File: config.mk
export PLATFORM = asap7
export DESIGN_NAME = countdown_timer_arbiter_flat
export DESIGN_NICKNAME = d
export VERILOG_FILES = /design/src/rtl/countdown_timer_arbiter_pkg.sv /design/src/rtl/countdown_timer_arbiter_if.sv /design/src/rtl/countdown_timer_arbiter_down_counter.sv /design/src/rtl/countdown_timer_arbiter.sv /design/src/flat_wrapper.sv
export SDC_FILE = /design/constraint.sdc
export NUM_CORES = 1
export LEC_CHECK = 0
export ABC_AREA = 1
export BUFFER_PORTS_ARGS = -buffer_cell BUFx2_ASAP7_75t_R
export CAP_MARGIN = 10
export CORE_MARGIN = 1
export CORE_UTILIZATION = 50
export CORNER = TC
export CTS_CLUSTER_SIZE = 10
export DETAILED_ROUTE_END_ITERATION = 10
export PLACE_DENSITY_LB_ADDON = 0.2
export RECOVER_POWER = 50
export SLEW_MARGIN = 10
export SYNTH_ARGS = -nofsm -noshare
export SYNTH_HDL_FRONTEND = slang
export SYNTH_HIERARCHICAL = 1
export SYNTH_MINIMUM_KEEP_SIZE = 0
export SYNTH_SLANG_ARGS = --single-unit
export TNS_END_PERCENT = 5
File: constraint.sdc
# times in ps, capacitances in fF
create_clock -name Clk -period 600 [get_ports Clk]
set_input_delay 120 -clock Clk [delete_from_list [all_inputs] [get_ports Clk]]
set_output_delay 120 -clock Clk [all_outputs]
set_load 0.5 [all_outputs]
File: src/rtl/countdown_timer_arbiter_pkg.sv
// Shared constants and helpers for countdown_timer_arbiter.
package countdown_timer_arbiter_pkg;
   localparam int NREQ          = 2;
   localparam int DEFAULT_WIDTH = 4;

   typedef enum logic {ST_IDLE = 1'b0, ST_COUNT = 1'b1} state_t;

   function automatic logic [NREQ-1:0] onehot(input logic idx);
      logic [NREQ-1:0] r;
      r      = '0;
      r[idx] = 1'b1;
      return r;
   endfunction
endpackage

File: src/rtl/countdown_timer_arbiter_if.sv
// Requester-facing bus of countdown_timer_arbiter; Pause exists only with
// COUNTDOWN_TIMER_ARBITER_PAUSE_EN defined.
interface countdown_timer_arbiter_if
   import countdown_timer_arbiter_pkg::*;
   #(parameter int WIDTH = DEFAULT_WIDTH);
   logic [NREQ-1:0]  Req;
   logic [WIDTH-1:0] LoadVal0;
   logic [WIDTH-1:0] LoadVal1;
   logic [NREQ-1:0]  Gnt;
   logic             Busy;
   logic [WIDTH-1:0] Count;
   logic [NREQ-1:0]  Done;
`ifdef COUNTDOWN_TIMER_ARBITER_PAUSE_EN
   logic             Pause;
   modport master (output Req, LoadVal0, LoadVal1, Pause, input Gnt, Busy, Count, Done);
   modport slave  (input Req, LoadVal0, LoadVal1, Pause, output Gnt, Busy, Count, Done);
`else
   modport master (output Req, LoadVal0, LoadVal1, input Gnt, Busy, Count, Done);
   modport slave  (input Req, LoadVal0, LoadVal1, output Gnt, Busy, Count, Done);
`endif
endinterface

File: src/rtl/countdown_timer_arbiter_down_counter.sv
// down_counter_sync: synchronous loadable down counter; load wins over decrement.
module down_counter_sync #(parameter int WIDTH = 4) (
   input  logic             Clk,
   input  logic             Rst,
   input  logic             Load,
   input  logic [WIDTH-1:0] LoadVal,
   input  logic             Dec,
   output logic [WIDTH-1:0] Count,
   output logic             Zero
);
   always_ff @(posedge Clk) begin
      if (Rst)       Count <= '0;
      else if (Load) Count <= LoadVal;
      else if (Dec)  Count <= Count - 1'b1;
   end

   assign Zero = (Count == '0);
endmodule

File: src/rtl/countdown_timer_arbiter.sv
// Round-robin sharing of one down-counting timer between two requesters.
// Optional freeze input enabled by COUNTDOWN_TIMER_ARBITER_PAUSE_EN.
module countdown_timer_arbiter
   import countdown_timer_arbiter_pkg::*;
   #(parameter int WIDTH = DEFAULT_WIDTH) (
   input  logic                     Clk,
   input  logic                     Rst,
   countdown_timer_arbiter_if.slave bus
);
   state_t           state, state_nxt;
   logic             ptr, ptr_nxt;
   logic             owner, owner_nxt;
   logic [NREQ-1:0]  gnt, gnt_nxt;
   logic             winner, load, dec, zero, paused;
   logic [WIDTH-1:0] cnt, load_val;

`ifdef COUNTDOWN_TIMER_ARBITER_PAUSE_EN
   assign paused = bus.Pause;
`else
   assign paused = 1'b0;
`endif

   // A lone requester wins outright; a tie goes to ptr.
   assign winner   = (bus.Req == 2'b01) ? 1'b0 : (bus.Req == 2'b10) ? 1'b1 : ptr;
   assign load_val = winner ? bus.LoadVal1 : bus.LoadVal0;

   always_ff @(posedge Clk) begin
      if (Rst) begin
         state <= ST_IDLE;
         ptr   <= 1'b0;
         owner <= 1'b0;
         gnt   <= '0;
      end else begin
         state <= state_nxt;
         ptr   <= ptr_nxt;
         owner <= owner_nxt;
         gnt   <= gnt_nxt;
      end
   end

   always_comb begin
      state_nxt = state;
      ptr_nxt   = ptr;
      owner_nxt = owner;
      gnt_nxt   = gnt;
      load      = 1'b0;
      dec       = 1'b0;
      case (state)
         ST_IDLE: begin
            if (|bus.Req) begin
               state_nxt = ST_COUNT;
               owner_nxt = winner;
               gnt_nxt   = onehot(winner);
               load      = 1'b1;
            end
         end
         ST_COUNT: begin
            // Abort outranks pause; release on abort or terminal count.
            if (!bus.Req[owner] || (!paused && zero)) begin
               state_nxt = ST_IDLE;
               gnt_nxt   = '0;
               ptr_nxt   = ~owner;
            end else if (!paused) begin
               dec = 1'b1;
            end
         end
         default: state_nxt = ST_IDLE;
      endcase
   end

   down_counter_sync #(.WIDTH(WIDTH)) u_cnt (
      .Clk     (Clk),
      .Rst     (Rst),
      .Load    (load),
      .LoadVal (load_val),
      .Dec     (dec),
      .Count   (cnt),
      .Zero    (zero)
   );

   assign bus.Gnt   = gnt;
   assign bus.Busy  = (state == ST_COUNT);
   assign bus.Count = cnt;
   assign bus.Done  = (state == ST_COUNT && zero && bus.Req[owner] && !paused)
                      ? onehot(owner) : '0;
endmodule

File: src/flat_wrapper.sv
// flat-port wrapper written by rule: the top's interface ports become plain ports
module countdown_timer_arbiter_flat import countdown_timer_arbiter_pkg::*;
#(parameter int WIDTH = DEFAULT_WIDTH)
  (Clk, Rst, bus_Req, bus_LoadVal0, bus_LoadVal1, bus_Gnt, bus_Busy, bus_Count, bus_Done);
  countdown_timer_arbiter_if #(.WIDTH(WIDTH)) bus_i ();
  input  logic Clk;
  input  logic Rst;
  input wire logic [$bits(bus_i.Req)-1:0] bus_Req;
  input wire logic [$bits(bus_i.LoadVal0)-1:0] bus_LoadVal0;
  input wire logic [$bits(bus_i.LoadVal1)-1:0] bus_LoadVal1;
  output wire logic [$bits(bus_i.Gnt)-1:0] bus_Gnt;
  output wire logic [$bits(bus_i.Busy)-1:0] bus_Busy;
  output wire logic [$bits(bus_i.Count)-1:0] bus_Count;
  output wire logic [$bits(bus_i.Done)-1:0] bus_Done;
  assign bus_i.Req = bus_Req;
  assign bus_i.LoadVal0 = bus_LoadVal0;
  assign bus_i.LoadVal1 = bus_LoadVal1;
  assign bus_Gnt = bus_i.Gnt;
  assign bus_Busy = bus_i.Busy;
  assign bus_Count = bus_i.Count;
  assign bus_Done = bus_i.Done;
  countdown_timer_arbiter #(.WIDTH(WIDTH)) u_core (.Clk(Clk), .Rst(Rst), .bus(bus_i));
endmodule
==> impl_results.html, run 1 <==
<table>
<tr><th>Metric</th><th>Value</th></tr>
<tr><th colspan="2">Worst setup path</th></tr>
<tr><td>CP max stage delay</td><td>70 ps</td></tr>
<tr><td>Kind of end point of the critical path</td><td>primary output</td></tr>
<tr><td>Number of cells on the critical path</td><td>4</td></tr>
<tr><td>Maximum fanout along the worst path</td><td>5</td></tr>
<tr><td>Cell type of the slowest stage on the worst timing path</td><td>DFFHQNx1_ASAP7_75t_R</td></tr>
<tr><td>Ordered cell list for the critical path</td><td>NAND2x1, NOR3x2, AND3x1, BUFx2</td></tr>
<tr><td>CP delay by family, top</td><td>simple AND/OR/NAND/NOR gates</td></tr>
<tr><td>Data required, critical path</td><td>480 ps</td></tr>
<tr><td>Worst setup SP type</td><td>register</td></tr>
<tr><td>Startpoint of the worst register-to-register path</td><td>u_core/u_cnt/Count[0]</td></tr>
<tr><td>Worst reg-to-reg path cell count</td><td>7</td></tr>
<tr><td>Reg2reg setup slack</td><td>about 320 ps</td></tr>
<tr><td>Endpoint of the most critical register-to-register path</td><td>u_core/u_cnt/Count[1]</td></tr>
<tr><td>Number of buffers and inverters on the critical path</td><td>1</td></tr>
<tr><td>Arrival time at the worst endpoint</td><td>roughly 220 ps</td></tr>
<tr><td>Kind of critical path</td><td>reg2out</td></tr>
<tr><th colspan="2">Timing</th></tr>
<tr><td>Pin slew with the least headroom to its limit</td><td>58.92 ps</td></tr>
<tr><td>Setup TNS after final layout</td><td>0 ps</td></tr>
<tr><td>Maximum frequency from static timing analysis</td><td>between 2000 and 3000 MHz</td></tr>
<tr><td>Final critical delay including setup and external delays</td><td>339.4 ps</td></tr>
<tr><td>Final worst path period share</td><td>56.56%</td></tr>
<tr><td>Largest clock skew in the final design</td><td>1.910 ps</td></tr>
<tr><td>Number of failing setup endpoints in the final timing report</td><td>0</td></tr>
<tr><td>Final count of hold timing violations</td><td>0</td></tr>
<tr><td>Setup repair after global routing missed its margin</td><td>false</td></tr>
<tr><td>Slew margin rel.</td><td>81.59%</td></tr>
<tr><td>Final Slew Violations</td><td>0</td></tr>
<tr><th colspan="2">Logic synthesis</th></tr>
<tr><td>Compound-Gate Fraction of Synth Area</td><td>between 20% and 30%</td></tr>
<tr><td>YS warnings</td><td>34</td></tr>
<tr><td>Share of synthesized cell area in and, or, nand and nor gates</td><td>26.90%</td></tr>
<tr><td>Post-Synthesis Cell Area</td><td>9.594 um2</td></tr>
<tr><td>Largest cells by area after synthesis</td><td>DFFHQNx1_ASAP7_75t_R, AOI21x1_ASAP7_75t_R, NOR2x1_ASAP7_75t_R</td></tr>
<tr><td>Seq/Total Area, Yosys</td><td>27.36%</td></tr>
<tr><td>Area share of the leading cell type in the synthesized netlist</td><td>27.36%</td></tr>
<tr><td>Average cell area after synthesis</td><td>0.1199 um2</td></tr>
<tr><td>Number of cells produced by synthesis</td><td>80</td></tr>
<tr><td>Number of distinct standard cells referenced by the synthesized netlist</td><td>23</td></tr>
<tr><td>Largest family of logic cells by synthesized area</td><td>compound AO/OA/AOI/OAI gates</td></tr>
<tr><td>Arithmetic-cell share of the synthesized area counting full adders, half adders and majority gates</td><td>between 1.5 and 2%</td></tr>
<tr><td>Post-synth net total</td><td>92</td></tr>
<tr><td>Largest area contributor in the netlist</td><td>DFFHQNx1_ASAP7_75t_R</td></tr>
<tr><td>Xor and xnor area share after synthesis</td><td>1.824%</td></tr>
<tr><td>Number of flip-flops and latches in the synthesized netlist</td><td>9</td></tr>
<tr><th colspan="2">Clock network</th></tr>
<tr><td>Setup bufs post-CTS</td><td>0</td></tr>
<tr><td>Depth of the CTS H-tree</td><td>1</td></tr>
<tr><td>Num CTS Buffers</td><td>3</td></tr>
<tr><td>Clock Path Buffers</td><td>2</td></tr>
<tr><td>Root buffer selected by CTS</td><td>BUFx2_ASAP7_75t_R</td></tr>
<tr><td>Clock transition at path regs</td><td>between 15 and 20 ps</td></tr>
<tr><td>Clock Sink Count</td><td>9</td></tr>
<tr><td>Clock tree from TritonCTS</td><td>done</td></tr>
<tr><td>Clock latency of the later-clocked register in the worst-skew pair</td><td>39 ps</td></tr>
<tr><td>PostCTS Resize Cnt</td><td>0</td></tr>
<tr><td>Post-CTS Hold Fix Bufs</td><td>0</td></tr>
<tr><th colspan="2">Placement</th></tr>
<tr><td>Placed cell count</td><td>127</td></tr>
<tr><td>Post-placement cell area</td><td>11.56 um2</td></tr>
<tr><td>Total half-perimeter wirelength after legalization and detailed placement</td><td>129.1 um</td></tr>
<tr><td>Global placer's final weighted congestion</td><td>0.4757</td></tr>
<tr><td>IO buf count</td><td>20</td></tr>
<tr><th colspan="2">Final layout</th></tr>
<tr><td>Non-filler cells, final</td><td>131</td></tr>
<tr><td>Layout cell share with drive strength beyond 1</td><td>approximately 41%</td></tr>
<tr><td>Area growth, synth to finish</td><td>22.34%</td></tr>
<tr><td>Antenna diode instance count</td><td>0</td></tr>
<tr><td>Total number of nets in the final design</td><td>114</td></tr>
<tr><td>Final non-filler cell area</td><td>11.74 um2</td></tr>
<tr><th colspan="2">Die</th></tr>
<tr><td>Area of the die</td><td>40.70 um2</td></tr>
<tr><td>Height of the die</td><td>roughly 6.4 um</td></tr>
<tr><td>Floorplan core area</td><td>17.50 um2</td></tr>
<tr><td>Width of the die</td><td>6.380 um</td></tr>
<tr><td>Initial core utilization</td><td>54.84%</td></tr>
<tr><td>Placement row count</td><td>15</td></tr>
<tr><td>Top-Level Pins</td><td>21</td></tr>
<tr><th colspan="2">Global routing</th></tr>
<tr><td>First-pass GRT wire length</td><td>around 280 um</td></tr>
<tr><td>Pin count of the biggest net entering global routing</td><td>11</td></tr>
<tr><td>Remaining global-route overflow</td><td>0</td></tr>
<tr><td>GRT Total Usage</td><td>5.417%</td></tr>
<tr><td>Vias in the first global route</td><td>666</td></tr>
<tr><th colspan="2">Detailed routing</th></tr>
<tr><td>Routed wire length</td><td>165 um</td></tr>
<tr><td>Via-to-Cell Ratio</td><td>5.305</td></tr>
<tr><td>Count of nets left with antenna violations after detail routing</td><td>0</td></tr>
<tr><td>M3 routed WL</td><td>72 um</td></tr>
<tr><td>WL M2</td><td>69 um</td></tr>
<tr><td>Uppermost metal layer occupied by signal nets</td><td>M5</td></tr>
<tr><td>Number of DRC violations after detailed routing</td><td>0</td></tr>
<tr><td>Pre-antenna DRT Iters</td><td>2</td></tr>
<tr><td>Routed wl M4</td><td>around 16 um</td></tr>
<tr><td>Vias post-DR</td><td>~700</td></tr>
<tr><td>Post-detailed-route wirelength per cell</td><td>1.260 um</td></tr>
<tr><td>DR iter-0 viols</td><td>8</td></tr>
<tr><th colspan="2">Job</th></tr>
<tr><td>Total of max-cap violations</td><td>0</td></tr>
<tr><th colspan="2">Pwr</th></tr>
<tr><td>Peak ir drop on the vdd network</td><td>approximately 0.0012 V</td></tr>
<tr><td>Lkg Pwr</td><td>9.226 nW</td></tr>
<tr><td>Power Density</td><td>4798 nW/um2</td></tr>
<tr><th colspan="2">Worst hold path</th></tr>
<tr><td>Cell depth of the worst hold path</td><td>3</td></tr>
<tr><td>Launch instance of the worst min-delay path</td><td>u_core/bus.Gnt[0]</td></tr>
<tr><td>Hold worst-path end</td><td>u_core/bus.Gnt[0]</td></tr>
<tr><td>Path category of the worst min-delay check</td><td>reg2reg</td></tr>
<tr><th colspan="2">Run status</th></tr>
<tr><td>Run status</td><td>completed</td></tr>
</table>
-- layout by cell type, fill, tap and decap left out, drive strengths merged --
cell type,netlist,layout
XOR2,1,1
BUF,3,24
NOR3,1,1
AOI21,11,11
INV,18,18
OR2,2,2
NAND2,7,7
OAI21,2,2
AND2,3,3
NOR2,7,7
NAND3,1,1
MAJ,1,1
OR3,1,1
AO21,6,6
AOI22,4,4
OA21,1,1
AND3,2,2
DFFHQN,9,9
-- worst reg2reg max path, stage by stage, from the launching register on --
cell,delay [ps]
DFFHQNx1_ASAP7_75t_R,70
NAND2x1_ASAP7_75t_R,44
NOR3x2_ASAP7_75t_R,27
OR3x1_ASAP7_75t_R,39
INVx1_ASAP7_75t_R,23
NOR2x1_ASAP7_75t_R,31
AOI22x1_ASAP7_75t_R,27
AOI21x1_ASAP7_75t_R,16
-- synthesized netlist by cell type --
master                number
AND3x1_ASAP7_75t_R         2
OAI21x1_ASAP7_75t_R        2
BUFx2_ASAP7_75t_R          1
AO21x1_ASAP7_75t_R         6
OR2x6_ASAP7_75t_R          1
OR3x1_ASAP7_75t_R          1
DFFHQNx1_ASAP7_75t_R       9
OR2x2_ASAP7_75t_R          1
NAND2x1_ASAP7_75t_R        5
INVx3_ASAP7_75t_R          2
AND2x2_ASAP7_75t_R         3
AOI21x1_ASAP7_75t_R       11
XOR2x1_ASAP7_75t_R         1
NAND3x1_ASAP7_75t_R        1
NAND2x2_ASAP7_75t_R        2
INVx1_ASAP7_75t_R          7
NOR2x1_ASAP7_75t_R         7
INVx2_ASAP7_75t_R          9
NOR3x2_ASAP7_75t_R         1
OA21x2_ASAP7_75t_R         1
MAJx3_ASAP7_75t_R          1
BUFx6f_ASAP7_75t_R         2
AOI22x1_ASAP7_75t_R        4
-- worst max path at each step --
stage                               start          end  slack [ps]
floorplan                      bus_Req[1]  bus_Done[1]         312
global placement               bus_Req[1]  bus_Done[1]         272
detailed placement             bus_Req[1]  bus_Done[1]         271
CTS                            bus_Req[1]  bus_Done[1]         271
global route        u_core/u_cnt/Count[0]  bus_Done[0]         251
finish              u_core/u_cnt/Count[0]  bus_Done[1]         261
-- cells by family after synthesis --
kind of cell | Yosys count
AO/OA/AOI/OAI | 24
AND/OR/NAND/NOR | 24
buffers and inverters | 21
flip-flops | 9
XOR/XNOR | 1
adder cells (fa/ha/maj) | 1
-- registers in the layout, indices dropped and copies added, names as in the netlist --
register            cells
u_core/u_cnt/Count      4
u_core/bus.Gnt          2
u_core/owner            1
u_core/bus.Busy         1
u_core/ptr              1
-- power by group --
part           switching [mW]  internal (mW)  leakage (nW)
logic                  0.0121        0.00895          6.93
registers             0.00181         0.0204          2.03
clock network         0.00633        0.00674         0.273
total                  0.0203         0.0360          9.23
-- metal layers --
| metal | global-route usage (%) | vias to the layer above |
|---|---|---|
| M1 | - | 291 |
| M2 | 11.38 | 355 |
| M3 | 9.310 | 38 |
| M4 | 3.571 | 11 |
| M5 | 2.711 | 0 |
| M6 | 0 | 0 |
| M7 | 0 | - |
-- layout make-up --
type	count	area (um2)
fill	112	5.759
multi-input combinational	50	5.570
sequential	9	2.624
timing repair buffer	20	1.458
inverter	18	0.9185
tap	30	0.8748
clock buffer	4	0.2916
-- through the flow --
| stage | util (%) | setup slack [ps] | hold WS (ps) | power (mW) |
|---|---|---|---|---|
| after floorplan | - | 312.5 | 67.13 | 0.04113 |
| after global placement | 66.08 | 272.3 | 68.61 | 0.04422 |
| after detailed placement | 66.08 | 271.0 | 69.13 | 0.04439 |
| after CTS | 67.75 | 270.9 | 69.14 | 0.05712 |
| after global routing | 67.08 | 251.2 | 71.97 | 0.05844 |
| final | 67.08 | 260.6 | 68.78 | 0.05632 |
No activity file was read; power rests on OpenSTA's default activity.
==> run 2, diff against run 1 <==
clock period = 340 ps   (was 600 ps; I/O delays follow)
==> impl_results.html, run 2 (same netlist as run 1, synthesis figures left out) <==
<table>
<tr><th>Metric</th><th>Value</th></tr>
<tr><th colspan="2">Worst setup path</th></tr>
<tr><td>Worst setup SP type</td><td>register</td></tr>
<tr><td>Arrival time at the worst endpoint</td><td>217 ps (-2 ps)</td></tr>
<tr><td>Kind of critical path</td><td>reg2out</td></tr>
<tr><td>Maximum fanout along the worst path</td><td>5 (unchanged)</td></tr>
<tr><td>Data required, critical path</td><td>272 ps (-208 ps)</td></tr>
<tr><td>Kind of end point of the critical path</td><td>primary output</td></tr>
<tr><th colspan="2">Clock network</th></tr>
<tr><td>Num CTS Buffers</td><td>3 (unchanged)</td></tr>
<tr><td>Post-CTS Hold Fix Bufs</td><td>0 (unchanged)</td></tr>
<tr><td>Clock latency of the later-clocked register in the worst-skew pair</td><td>38 ps (about the same)</td></tr>
<tr><td>Clock Sink Count</td><td>9 (unchanged)</td></tr>
<tr><td>Setup bufs post-CTS</td><td>0 (unchanged)</td></tr>
<tr><td>Root buffer selected by CTS</td><td>BUFx2_ASAP7_75t_R</td></tr>
<tr><td>Clock transition at path regs</td><td>18 ps (about the same)</td></tr>
<tr><td>PostCTS Resize Cnt</td><td>0 (unchanged)</td></tr>
<tr><td>Clock tree from TritonCTS</td><td>done</td></tr>
<tr><td>Clock Path Buffers</td><td>2 (unchanged)</td></tr>
<tr><td>Depth of the CTS H-tree</td><td>1 (unchanged)</td></tr>
<tr><th colspan="2">Detailed routing</th></tr>
<tr><td>Post-detailed-route wirelength per cell</td><td>1.176 um (-6.7%)</td></tr>
<tr><td>Vias post-DR</td><td>690 (-0.72%)</td></tr>
<tr><td>Via-to-Cell Ratio</td><td>5.267 (-0.72%)</td></tr>
<tr><td>Pre-antenna DRT Iters</td><td>2 (unchanged)</td></tr>
<tr><td>DR iter-0 viols</td><td>4 (-4)</td></tr>
<tr><td>Count of nets left with antenna violations after detail routing</td><td>0 (unchanged)</td></tr>
<tr><td>Number of DRC violations after detailed routing</td><td>0 (unchanged)</td></tr>
<tr><td>Routed wire length</td><td>154 um (-6.7%)</td></tr>
<tr><th colspan="2">Placement</th></tr>
<tr><td>Post-placement cell area</td><td>11.56 um2 (unchanged)</td></tr>
<tr><td>IO buf count</td><td>20 (unchanged)</td></tr>
<tr><td>Global placer's final weighted congestion</td><td>0.4995 (+5.0%)</td></tr>
<tr><td>Total half-perimeter wirelength after legalization and detailed placement</td><td>131.2 um (+1.6%)</td></tr>
<tr><td>Placed cell count</td><td>127 (unchanged)</td></tr>
<tr><th colspan="2">Timing</th></tr>
<tr><td>Setup TNS after final layout</td><td>0 ps (unchanged)</td></tr>
<tr><td>Final worst path period share</td><td>83.87%</td></tr>
<tr><td>Slew margin rel.</td><td>82.08% (+0.49 points)</td></tr>
<tr><td>Final critical delay including setup and external delays</td><td>roughly 290 ps</td></tr>
<tr><td>Setup repair after global routing missed its margin</td><td>false</td></tr>
<tr><td>Largest clock skew in the final design</td><td>1.993 ps (+0.08333 ps)</td></tr>
<tr><td>Pin slew with the least headroom to its limit</td><td>57.34 ps (-1.581 ps)</td></tr>
<tr><td>Final Slew Violations</td><td>0 (unchanged)</td></tr>
<tr><td>Maximum frequency from static timing analysis</td><td>between 3000 and 4000 MHz</td></tr>
<tr><td>Final count of hold timing violations</td><td>0 (unchanged)</td></tr>
<tr><td>Number of failing setup endpoints in the final timing report</td><td>0 (unchanged)</td></tr>
<tr><th colspan="2">Pwr</th></tr>
<tr><td>Peak ir drop on the vdd network</td><td>0.002586 V (+110%)</td></tr>
<tr><td>Lkg Pwr</td><td>9.116 nW (-1.2%)</td></tr>
<tr><td>Power Density</td><td>8417 nW/um2 (+75%)</td></tr>
<tr><td>Power Total</td><td>0.09842 mW (+75%)</td></tr>
<tr><th colspan="2">Final layout</th></tr>
<tr><td>Non-filler cells, final</td><td>131 (unchanged)</td></tr>
<tr><td>Most frequent cells in the layout</td><td>BUFx2_ASAP7_75t_R, INVx1_ASAP7_75t_R, AOI21x1_ASAP7_75t_R</td></tr>
<tr><td>Antenna diode instance count</td><td>0 (unchanged)</td></tr>
<tr><td>Layout cell share with drive strength beyond 1</td><td>38.61% (-2.0 points)</td></tr>
<tr><td>Area growth, synth to finish</td><td>21.88%</td></tr>
<tr><td>Total number of nets in the final design</td><td>114 (unchanged)</td></tr>
<tr><td>Max FFs per register</td><td>4 (unchanged)</td></tr>
<tr><td>Final non-filler cell area</td><td>11.69 um2 (-0.37%)</td></tr>
<tr><td>Most common cell after layout, fill and taps aside</td><td>BUFx2_ASAP7_75t_R</td></tr>
<tr><td>Register containing the most flip-flops in the final layout</td><td>u_core/u_cnt/Count</td></tr>
<tr><th colspan="2">Die</th></tr>
<tr><td>Placement row count</td><td>15 (unchanged)</td></tr>
<tr><td>Floorplan core area</td><td>17.50 um2 (unchanged)</td></tr>
<tr><td>Top-Level Pins</td><td>21 (unchanged)</td></tr>
<tr><td>Height of the die</td><td>6.380 um (unchanged)</td></tr>
<tr><td>Initial core utilization</td><td>54.84% (unchanged)</td></tr>
<tr><td>Area of the die</td><td>40.70 um2 (unchanged)</td></tr>
<tr><td>Width of the die</td><td>6.380 um (unchanged)</td></tr>
<tr><th colspan="2">Global routing</th></tr>
<tr><td>Pin count of the biggest net entering global routing</td><td>11 (unchanged)</td></tr>
<tr><td>GRT Total Usage</td><td>5.344% (-0.073 points)</td></tr>
<tr><td>Vias in the first global route</td><td>691 (+3.8%)</td></tr>
<tr><td>First-pass GRT wire length</td><td>273 um (-1.4%)</td></tr>
<tr><td>Remaining global-route overflow</td><td>0 (unchanged)</td></tr>
<tr><th colspan="2">Worst hold path</th></tr>
<tr><td>Path category of the worst min-delay check</td><td>in2reg</td></tr>
<tr><th colspan="2">Job</th></tr>
<tr><td>Total of max-cap violations</td><td>0 (unchanged)</td></tr>
<tr><th colspan="2">Run status</th></tr>
<tr><td>Run status</td><td>completed</td></tr>
</table>
==> run 2: cell types whose count changed in the layout (fill, tap and decap cells not counted) <==
cell and delta:
INVx1_ASAP7_75t_R +2, INVx2_ASAP7_75t_R -1, INVx3_ASAP7_75t_R -1
==> run 2: layout make-up <==
cell class	count	area (um2)
fillers	118	5.803
flip-flops and latches	9	2.624
repair buffers	20	1.458
well taps	30	0.8748
multi-input cells	50	5.570
clock buffers	4	0.2916
inverters	18	0.8748
==> run 2: critical path, cell delays in order (launching register included) <==
cell and delay [ps]:
DFFHQNx1_ASAP7_75t_R 69, NAND2x1_ASAP7_75t_R 43, NOR3x2_ASAP7_75t_R 26, AND3x1_ASAP7_75t_R 22, BUFx2_ASAP7_75t_R 18
==> run 2: per-layer routing <==
layer / vias up / global-route usage, % / wire, um
M1: 292 / - / -
M2: 354 / 11.26 / 67
M3: 33 / 8.844 / 64
M4: 11 / 3.061 / 13
M5: 0 / 3.545 / 9
M6: 0 / 0 / 0
M7: - / 0 / 0
==> run 2: where the power goes <==
group          switching (mW)  leakage [nW]  internal [mW]
Combinational          0.0211          6.82         0.0157
Clock                  0.0109         0.273         0.0119
Sequential            0.00294          2.03         0.0359
Total                  0.0349          9.12         0.0635
==> run 2: stage by stage <==
step / utilization (%) / setup WS, ps / hold WS, ps
global placement: 66.08 / 83.37 / 68.55
CTS: 67.75 / 64.36 / 56.90
finish: 66.83 / 54.83 / 56.68
floorplan: - / 94.99 / 62.71
detailed placement: 66.08 / 79.46 / 69.42
global route: 66.83 / 44.95 / 55.25
==> run 2: path summary, 6_finish.rpt <==
kind                         startpoint                    end  slack (ps)  cells after the start
hold / removal                      Rst  u_core/u_cnt/Count[1]          57                      2
setup / recovery  u_core/u_cnt/Count[0]            bus_Done[1]          55                      4
setup reg to reg  u_core/u_cnt/Count[0]  u_core/u_cnt/Count[1]          68                      7
hold reg to reg       u_core/bus.Gnt[1]      u_core/bus.Gnt[1]          69                      3
==> run 3, diff against run 2 <==
CORE_UTILIZATION = 46   (was 50)
clock period = 261 ps   (was 340 ps; I/O delays follow)
==> impl_results.html, run 3 (same netlist as run 1, synthesis figures left out) <==
<table>
<tr><th>Metric</th><th>Value</th></tr>
<tr><th colspan="2">Run status</th></tr>
<tr><td>Run status</td><td>completed</td></tr>
<tr><th colspan="2">Worst setup path</th></tr>
<tr><td>Kind of end point of the critical path</td><td>primary output</td></tr>
<tr><td>Arrival time at the worst endpoint</td><td>199 ps (-18 ps)</td></tr>
<tr><td>Number of buffers and inverters on the critical path</td><td>3 (+2)</td></tr>
<tr><td>Reg2reg setup slack</td><td>14 ps (-54 ps)</td></tr>
<tr><td>CP max stage delay</td><td>60 ps (-9 ps)</td></tr>
<tr><td>Kind of critical path</td><td>reg2out</td></tr>
<tr><td>Endpoint of the most critical register-to-register path</td><td>u_core/u_cnt/Count[1]</td></tr>
<tr><td>Worst reg-to-reg path cell count</td><td>7 (unchanged)</td></tr>
<tr><td>Cell type of the slowest stage on the worst timing path</td><td>DFFHQNx1_ASAP7_75t_R</td></tr>
<tr><td>Startpoint of the worst register-to-register path</td><td>u_core/owner</td></tr>
<tr><td>CP delay by family, top</td><td>flip-flops</td></tr>
<tr><td>Ordered cell list for the critical path</td><td>INVx2, NOR3x2, BUFx3, AND3x1, BUFx2</td></tr>
<tr><td>Data required, critical path</td><td>209 ps (-63 ps)</td></tr>
<tr><td>Worst setup SP type</td><td>register</td></tr>
<tr><td>Maximum fanout along the worst path</td><td>4 (-1)</td></tr>
<tr><th colspan="2">Timing</th></tr>
<tr><td>Setup repair after global routing missed its margin</td><td>false</td></tr>
<tr><td>Slew margin rel.</td><td>81.64% (-0.44 points)</td></tr>
<tr><td>Pin slew with the least headroom to its limit</td><td>58.74 ps (+1.406 ps)</td></tr>
<tr><td>Final count of hold timing violations</td><td>0 (unchanged)</td></tr>
<tr><td>Largest clock skew in the final design</td><td>3.663 ps (+1.670 ps)</td></tr>
<tr><td>Final Slew Violations</td><td>0 (unchanged)</td></tr>
<tr><td>Setup slack after layout</td><td>9.715 ps (-45.12 ps)</td></tr>
<tr><td>Final worst path period share</td><td>96.28%</td></tr>
<tr><td>Maximum frequency from static timing analysis</td><td>3980 MHz</td></tr>
<tr><td>Setup TNS after final layout</td><td>0 ps (unchanged)</td></tr>
<tr><td>Number of failing setup endpoints in the final timing report</td><td>0 (unchanged)</td></tr>
<tr><td>Final critical delay including setup and external delays</td><td>251.3 ps</td></tr>
<tr><th colspan="2">Detailed routing</th></tr>
<tr><td>Number of DRC violations after detailed routing</td><td>0 (unchanged)</td></tr>
<tr><td>Pre-antenna DRT Iters</td><td>2 (unchanged)</td></tr>
<tr><td>Routed wire length</td><td>154 um (unchanged)</td></tr>
<tr><td>Via-to-Cell Ratio</td><td>4.921 (-6.6%)</td></tr>
<tr><td>Vias post-DR</td><td>684 (-0.87%)</td></tr>
<tr><td>Count of nets left with antenna violations after detail routing</td><td>0 (unchanged)</td></tr>
<tr><td>Post-detailed-route wirelength per cell</td><td>1.108 um (-5.8%)</td></tr>
<tr><td>DR iter-0 viols</td><td>5 (+1)</td></tr>
<tr><th colspan="2">Clock network</th></tr>
<tr><td>Depth of the CTS H-tree</td><td>1 (unchanged)</td></tr>
<tr><td>Num CTS Buffers</td><td>3 (unchanged)</td></tr>
<tr><td>Root buffer selected by CTS</td><td>BUFx2_ASAP7_75t_R</td></tr>
<tr><td>Clock Path Buffers</td><td>2 (unchanged)</td></tr>
<tr><td>PostCTS Resize Cnt</td><td>0 (unchanged)</td></tr>
<tr><td>Clock Sink Count</td><td>9 (unchanged)</td></tr>
<tr><td>Clock tree from TritonCTS</td><td>done</td></tr>
<tr><td>Clock transition at path regs</td><td>22 ps (+4 ps)</td></tr>
<tr><td>Clock latency of the later-clocked register in the worst-skew pair</td><td>40 ps (+2 ps)</td></tr>
<tr><th colspan="2">Die</th></tr>
<tr><td>Initial core utilization</td><td>48.96% (-5.9 points)</td></tr>
<tr><td>Floorplan core area</td><td>19.60 um2 (+12%)</td></tr>
<tr><td>Height of the die</td><td>6.566 um (+2.9%)</td></tr>
<tr><td>Width of the die</td><td>6.566 um (+2.9%)</td></tr>
<tr><td>Area of the die</td><td>43.11 um2 (+5.9%)</td></tr>
<tr><td>Placement row count</td><td>16 (+1)</td></tr>
<tr><td>Top-Level Pins</td><td>21 (unchanged)</td></tr>
<tr><th colspan="2">Placement</th></tr>
<tr><td>Post-placement cell area</td><td>11.88 um2 (+2.8%)</td></tr>
<tr><td>Total half-perimeter wirelength after legalization and detailed placement</td><td>133.5 um (+1.8%)</td></tr>
<tr><td>Worst slack after detailed placement</td><td>17.71 ps (-61.75 ps)</td></tr>
<tr><td>Placed cell count</td><td>132 (+3.9%)</td></tr>
<tr><td>Global placer's final weighted congestion</td><td>0.4687 (-6.2%)</td></tr>
<tr><td>IO buf count</td><td>20 (unchanged)</td></tr>
<tr><th colspan="2">Final layout</th></tr>
<tr><td>Area growth, synth to finish</td><td>30.69%</td></tr>
<tr><td>FILL cells</td><td>123 (+4.2%)</td></tr>
<tr><td>Antenna diode instance count</td><td>0 (unchanged)</td></tr>
<tr><td>Total number of nets in the final design</td><td>120 (+5.3%)</td></tr>
<tr><td>Most common cell after layout, fill and taps aside</td><td>BUFx2_ASAP7_75t_R</td></tr>
<tr><td>Layout cell share with drive strength beyond 1</td><td>46.73% (+8.1 points)</td></tr>
<tr><td>Max FFs per register</td><td>4 (unchanged)</td></tr>
<tr><td>Non-filler cells, final</td><td>139 (+6.1%)</td></tr>
<tr><td>Register containing the most flip-flops in the final layout</td><td>u_core/u_cnt/Count</td></tr>
<tr><td>Final non-filler cell area</td><td>12.54 um2 (+7.2%)</td></tr>
<tr><td>Most frequent cells in the layout</td><td>BUFx2_ASAP7_75t_R, AOI21x1_ASAP7_75t_R, INVx2_ASAP7_75t_R, DFFHQNx1_ASAP7_75t_R, INVx1_ASAP7_75t_R</td></tr>
<tr><td>Post-layout util</td><td>63.99% (-2.8 points)</td></tr>
<tr><th colspan="2">Pwr</th></tr>
<tr><td>Switching share of power</td><td>32.92% (-2.5 points)</td></tr>
<tr><td>Power Density</td><td>11870 nW/um2 (+41%)</td></tr>
<tr><td>Internal</td><td>0.09980 mW (+57%)</td></tr>
<tr><td>Combinational group share of total power</td><td>37.0% (-0.4 points)</td></tr>
<tr><td>Net switching power</td><td>0.04899 mW (+40%)</td></tr>
<tr><td>Peak ir drop on the vdd network</td><td>0.004185 V (+62%)</td></tr>
<tr><td>Share of total power in sequential cells</td><td>33.8% (-5.7 points)</td></tr>
<tr><td>Part of the power in the clock network</td><td>29.3% (+6.2 points)</td></tr>
<tr><td>Lkg Pwr</td><td>10.43 nW (+14%)</td></tr>
<tr><th colspan="2">Worst hold path</th></tr>
<tr><td>Hold worst-path end</td><td>u_core/bus.Gnt[0]</td></tr>
<tr><td>Cell depth of the worst hold path</td><td>2 (unchanged)</td></tr>
<tr><td>Launch instance of the worst min-delay path</td><td>Rst</td></tr>
<tr><td>Path category of the worst min-delay check</td><td>in2reg</td></tr>
<tr><th colspan="2">Global routing</th></tr>
<tr><td>Vias in the first global route</td><td>664 (-3.9%)</td></tr>
<tr><td>First-pass GRT wire length</td><td>266 um (-2.6%)</td></tr>
<tr><td>Pin count of the biggest net entering global routing</td><td>11 (unchanged)</td></tr>
<tr><td>GRT Total Usage</td><td>4.893% (-0.45 points)</td></tr>
<tr><td>Remaining global-route overflow</td><td>0 (unchanged)</td></tr>
<tr><th colspan="2">Job</th></tr>
<tr><td>Total of max-cap violations</td><td>0 (unchanged)</td></tr>
</table>
## run 3: cell count changes in the layout (fill, tap and decap cells not counted)
| cell | before | now |
|---|---|---|
| BUFx3_ASAP7_75t_R | 0 | 6 |
| INVx1_ASAP7_75t_R | 12 | 8 |
| INVx2_ASAP7_75t_R | 6 | 9 |
| BUFx10_ASAP7_75t_R | 0 | 1 |
| BUFx2_ASAP7_75t_R | 24 | 23 |
| INVx3_ASAP7_75t_R | 0 | 1 |
| NAND2x1_ASAP7_75t_R | 6 | 5 |
| NAND2x2_ASAP7_75t_R | 1 | 2 |
## run 3: how the worst max path moves through the flow
stage                       endpoint                  start  cells past startpoint  slack (ps)
2_1_floorplan  u_core/u_cnt/Count[0]  u_core/u_cnt/Count[0]                      8          16
3_3_place_gp   u_core/u_cnt/Count[3]  u_core/u_cnt/Count[1]                      7          20
6_report                 bus_Done[0]  u_core/u_cnt/Count[3]                      5          10
5_1_grt                  bus_Done[1]  u_core/u_cnt/Count[3]                      5         0.1
3_5_place_dp   u_core/u_cnt/Count[3]  u_core/u_cnt/Count[1]                      7          18
4_1_cts                  bus_Done[0]  u_core/u_cnt/Count[3]                      5           2
## run 3: power groups by stage
stage               registers [mW]  clock network, mW  logic, mW
global route                0.0505             0.0458     0.0579
floorplan                   0.0526                  0     0.0419
finish                      0.0503             0.0435     0.0550
global placement            0.0521                  0     0.0526
detailed placement          0.0522                  0     0.0529
CTS                         0.0504             0.0442     0.0540
## run 3: routing by layer
metal	vias up	share of wire, %	wire, um	global-route usage, %
M1	304	-	-	-
M2	339	39	60	10.00
M3	30	42	64	8.296
M4	11	13	20	3.267
M5	0	5.2	8	2.840
M6	0	0	0	0
M7	-	0	0	0
## run 3: area by class of cell
| type | instances | area [um2] | share of cell area (%) |
|---|---|---|---|
| Tap cell | 32 | 0.9331 | 7.442 |
| Timing Repair Buffer | 26 | 1.983 | 15.81 |
| Clock buffer | 4 | 0.4228 | 3.372 |
| Multi-Input combinational cell | 50 | 5.628 | 44.88 |
| Inverter | 18 | 0.9477 | 7.558 |
| Sequential cell | 9 | 2.624 | 20.93 |
## run 3: through the flow
| step | hold WS (ps) | power [mW] |
|---|---|---|
| 4_1_cts | 38.72 | 0.1485 |
| 6_report | 39.41 | 0.1488 |
| 5_1_grt | 37.66 | 0.1542 |
| 3_3_place_gp | 68.20 | 0.1047 |
| 2_1_floorplan | 46.91 | 0.09454 |
| 3_5_place_dp | 68.96 | 0.1051 |
## run 3: worst reg2reg max path, stage by stage, from the launching register on
cell and delay, ps:
DFFHQNx1_ASAP7_75t_R 69, AND2x2_ASAP7_75t_R 32, NOR2x1_ASAP7_75t_R 13, OR3x1_ASAP7_75t_R 33
INVx1_ASAP7_75t_R 23, NOR2x1_ASAP7_75t_R 30, AOI22x1_ASAP7_75t_R 26, AOI21x1_ASAP7_75t_R 14
## run 3: timing repair
action,4_1_cts,5_1_grt
hold endpoints to repair,0,0
hold buffers,0,0
setup endpoints to repair,2,2
setup buffers,1,2
pin swaps,0,1
gates cloned,0,0
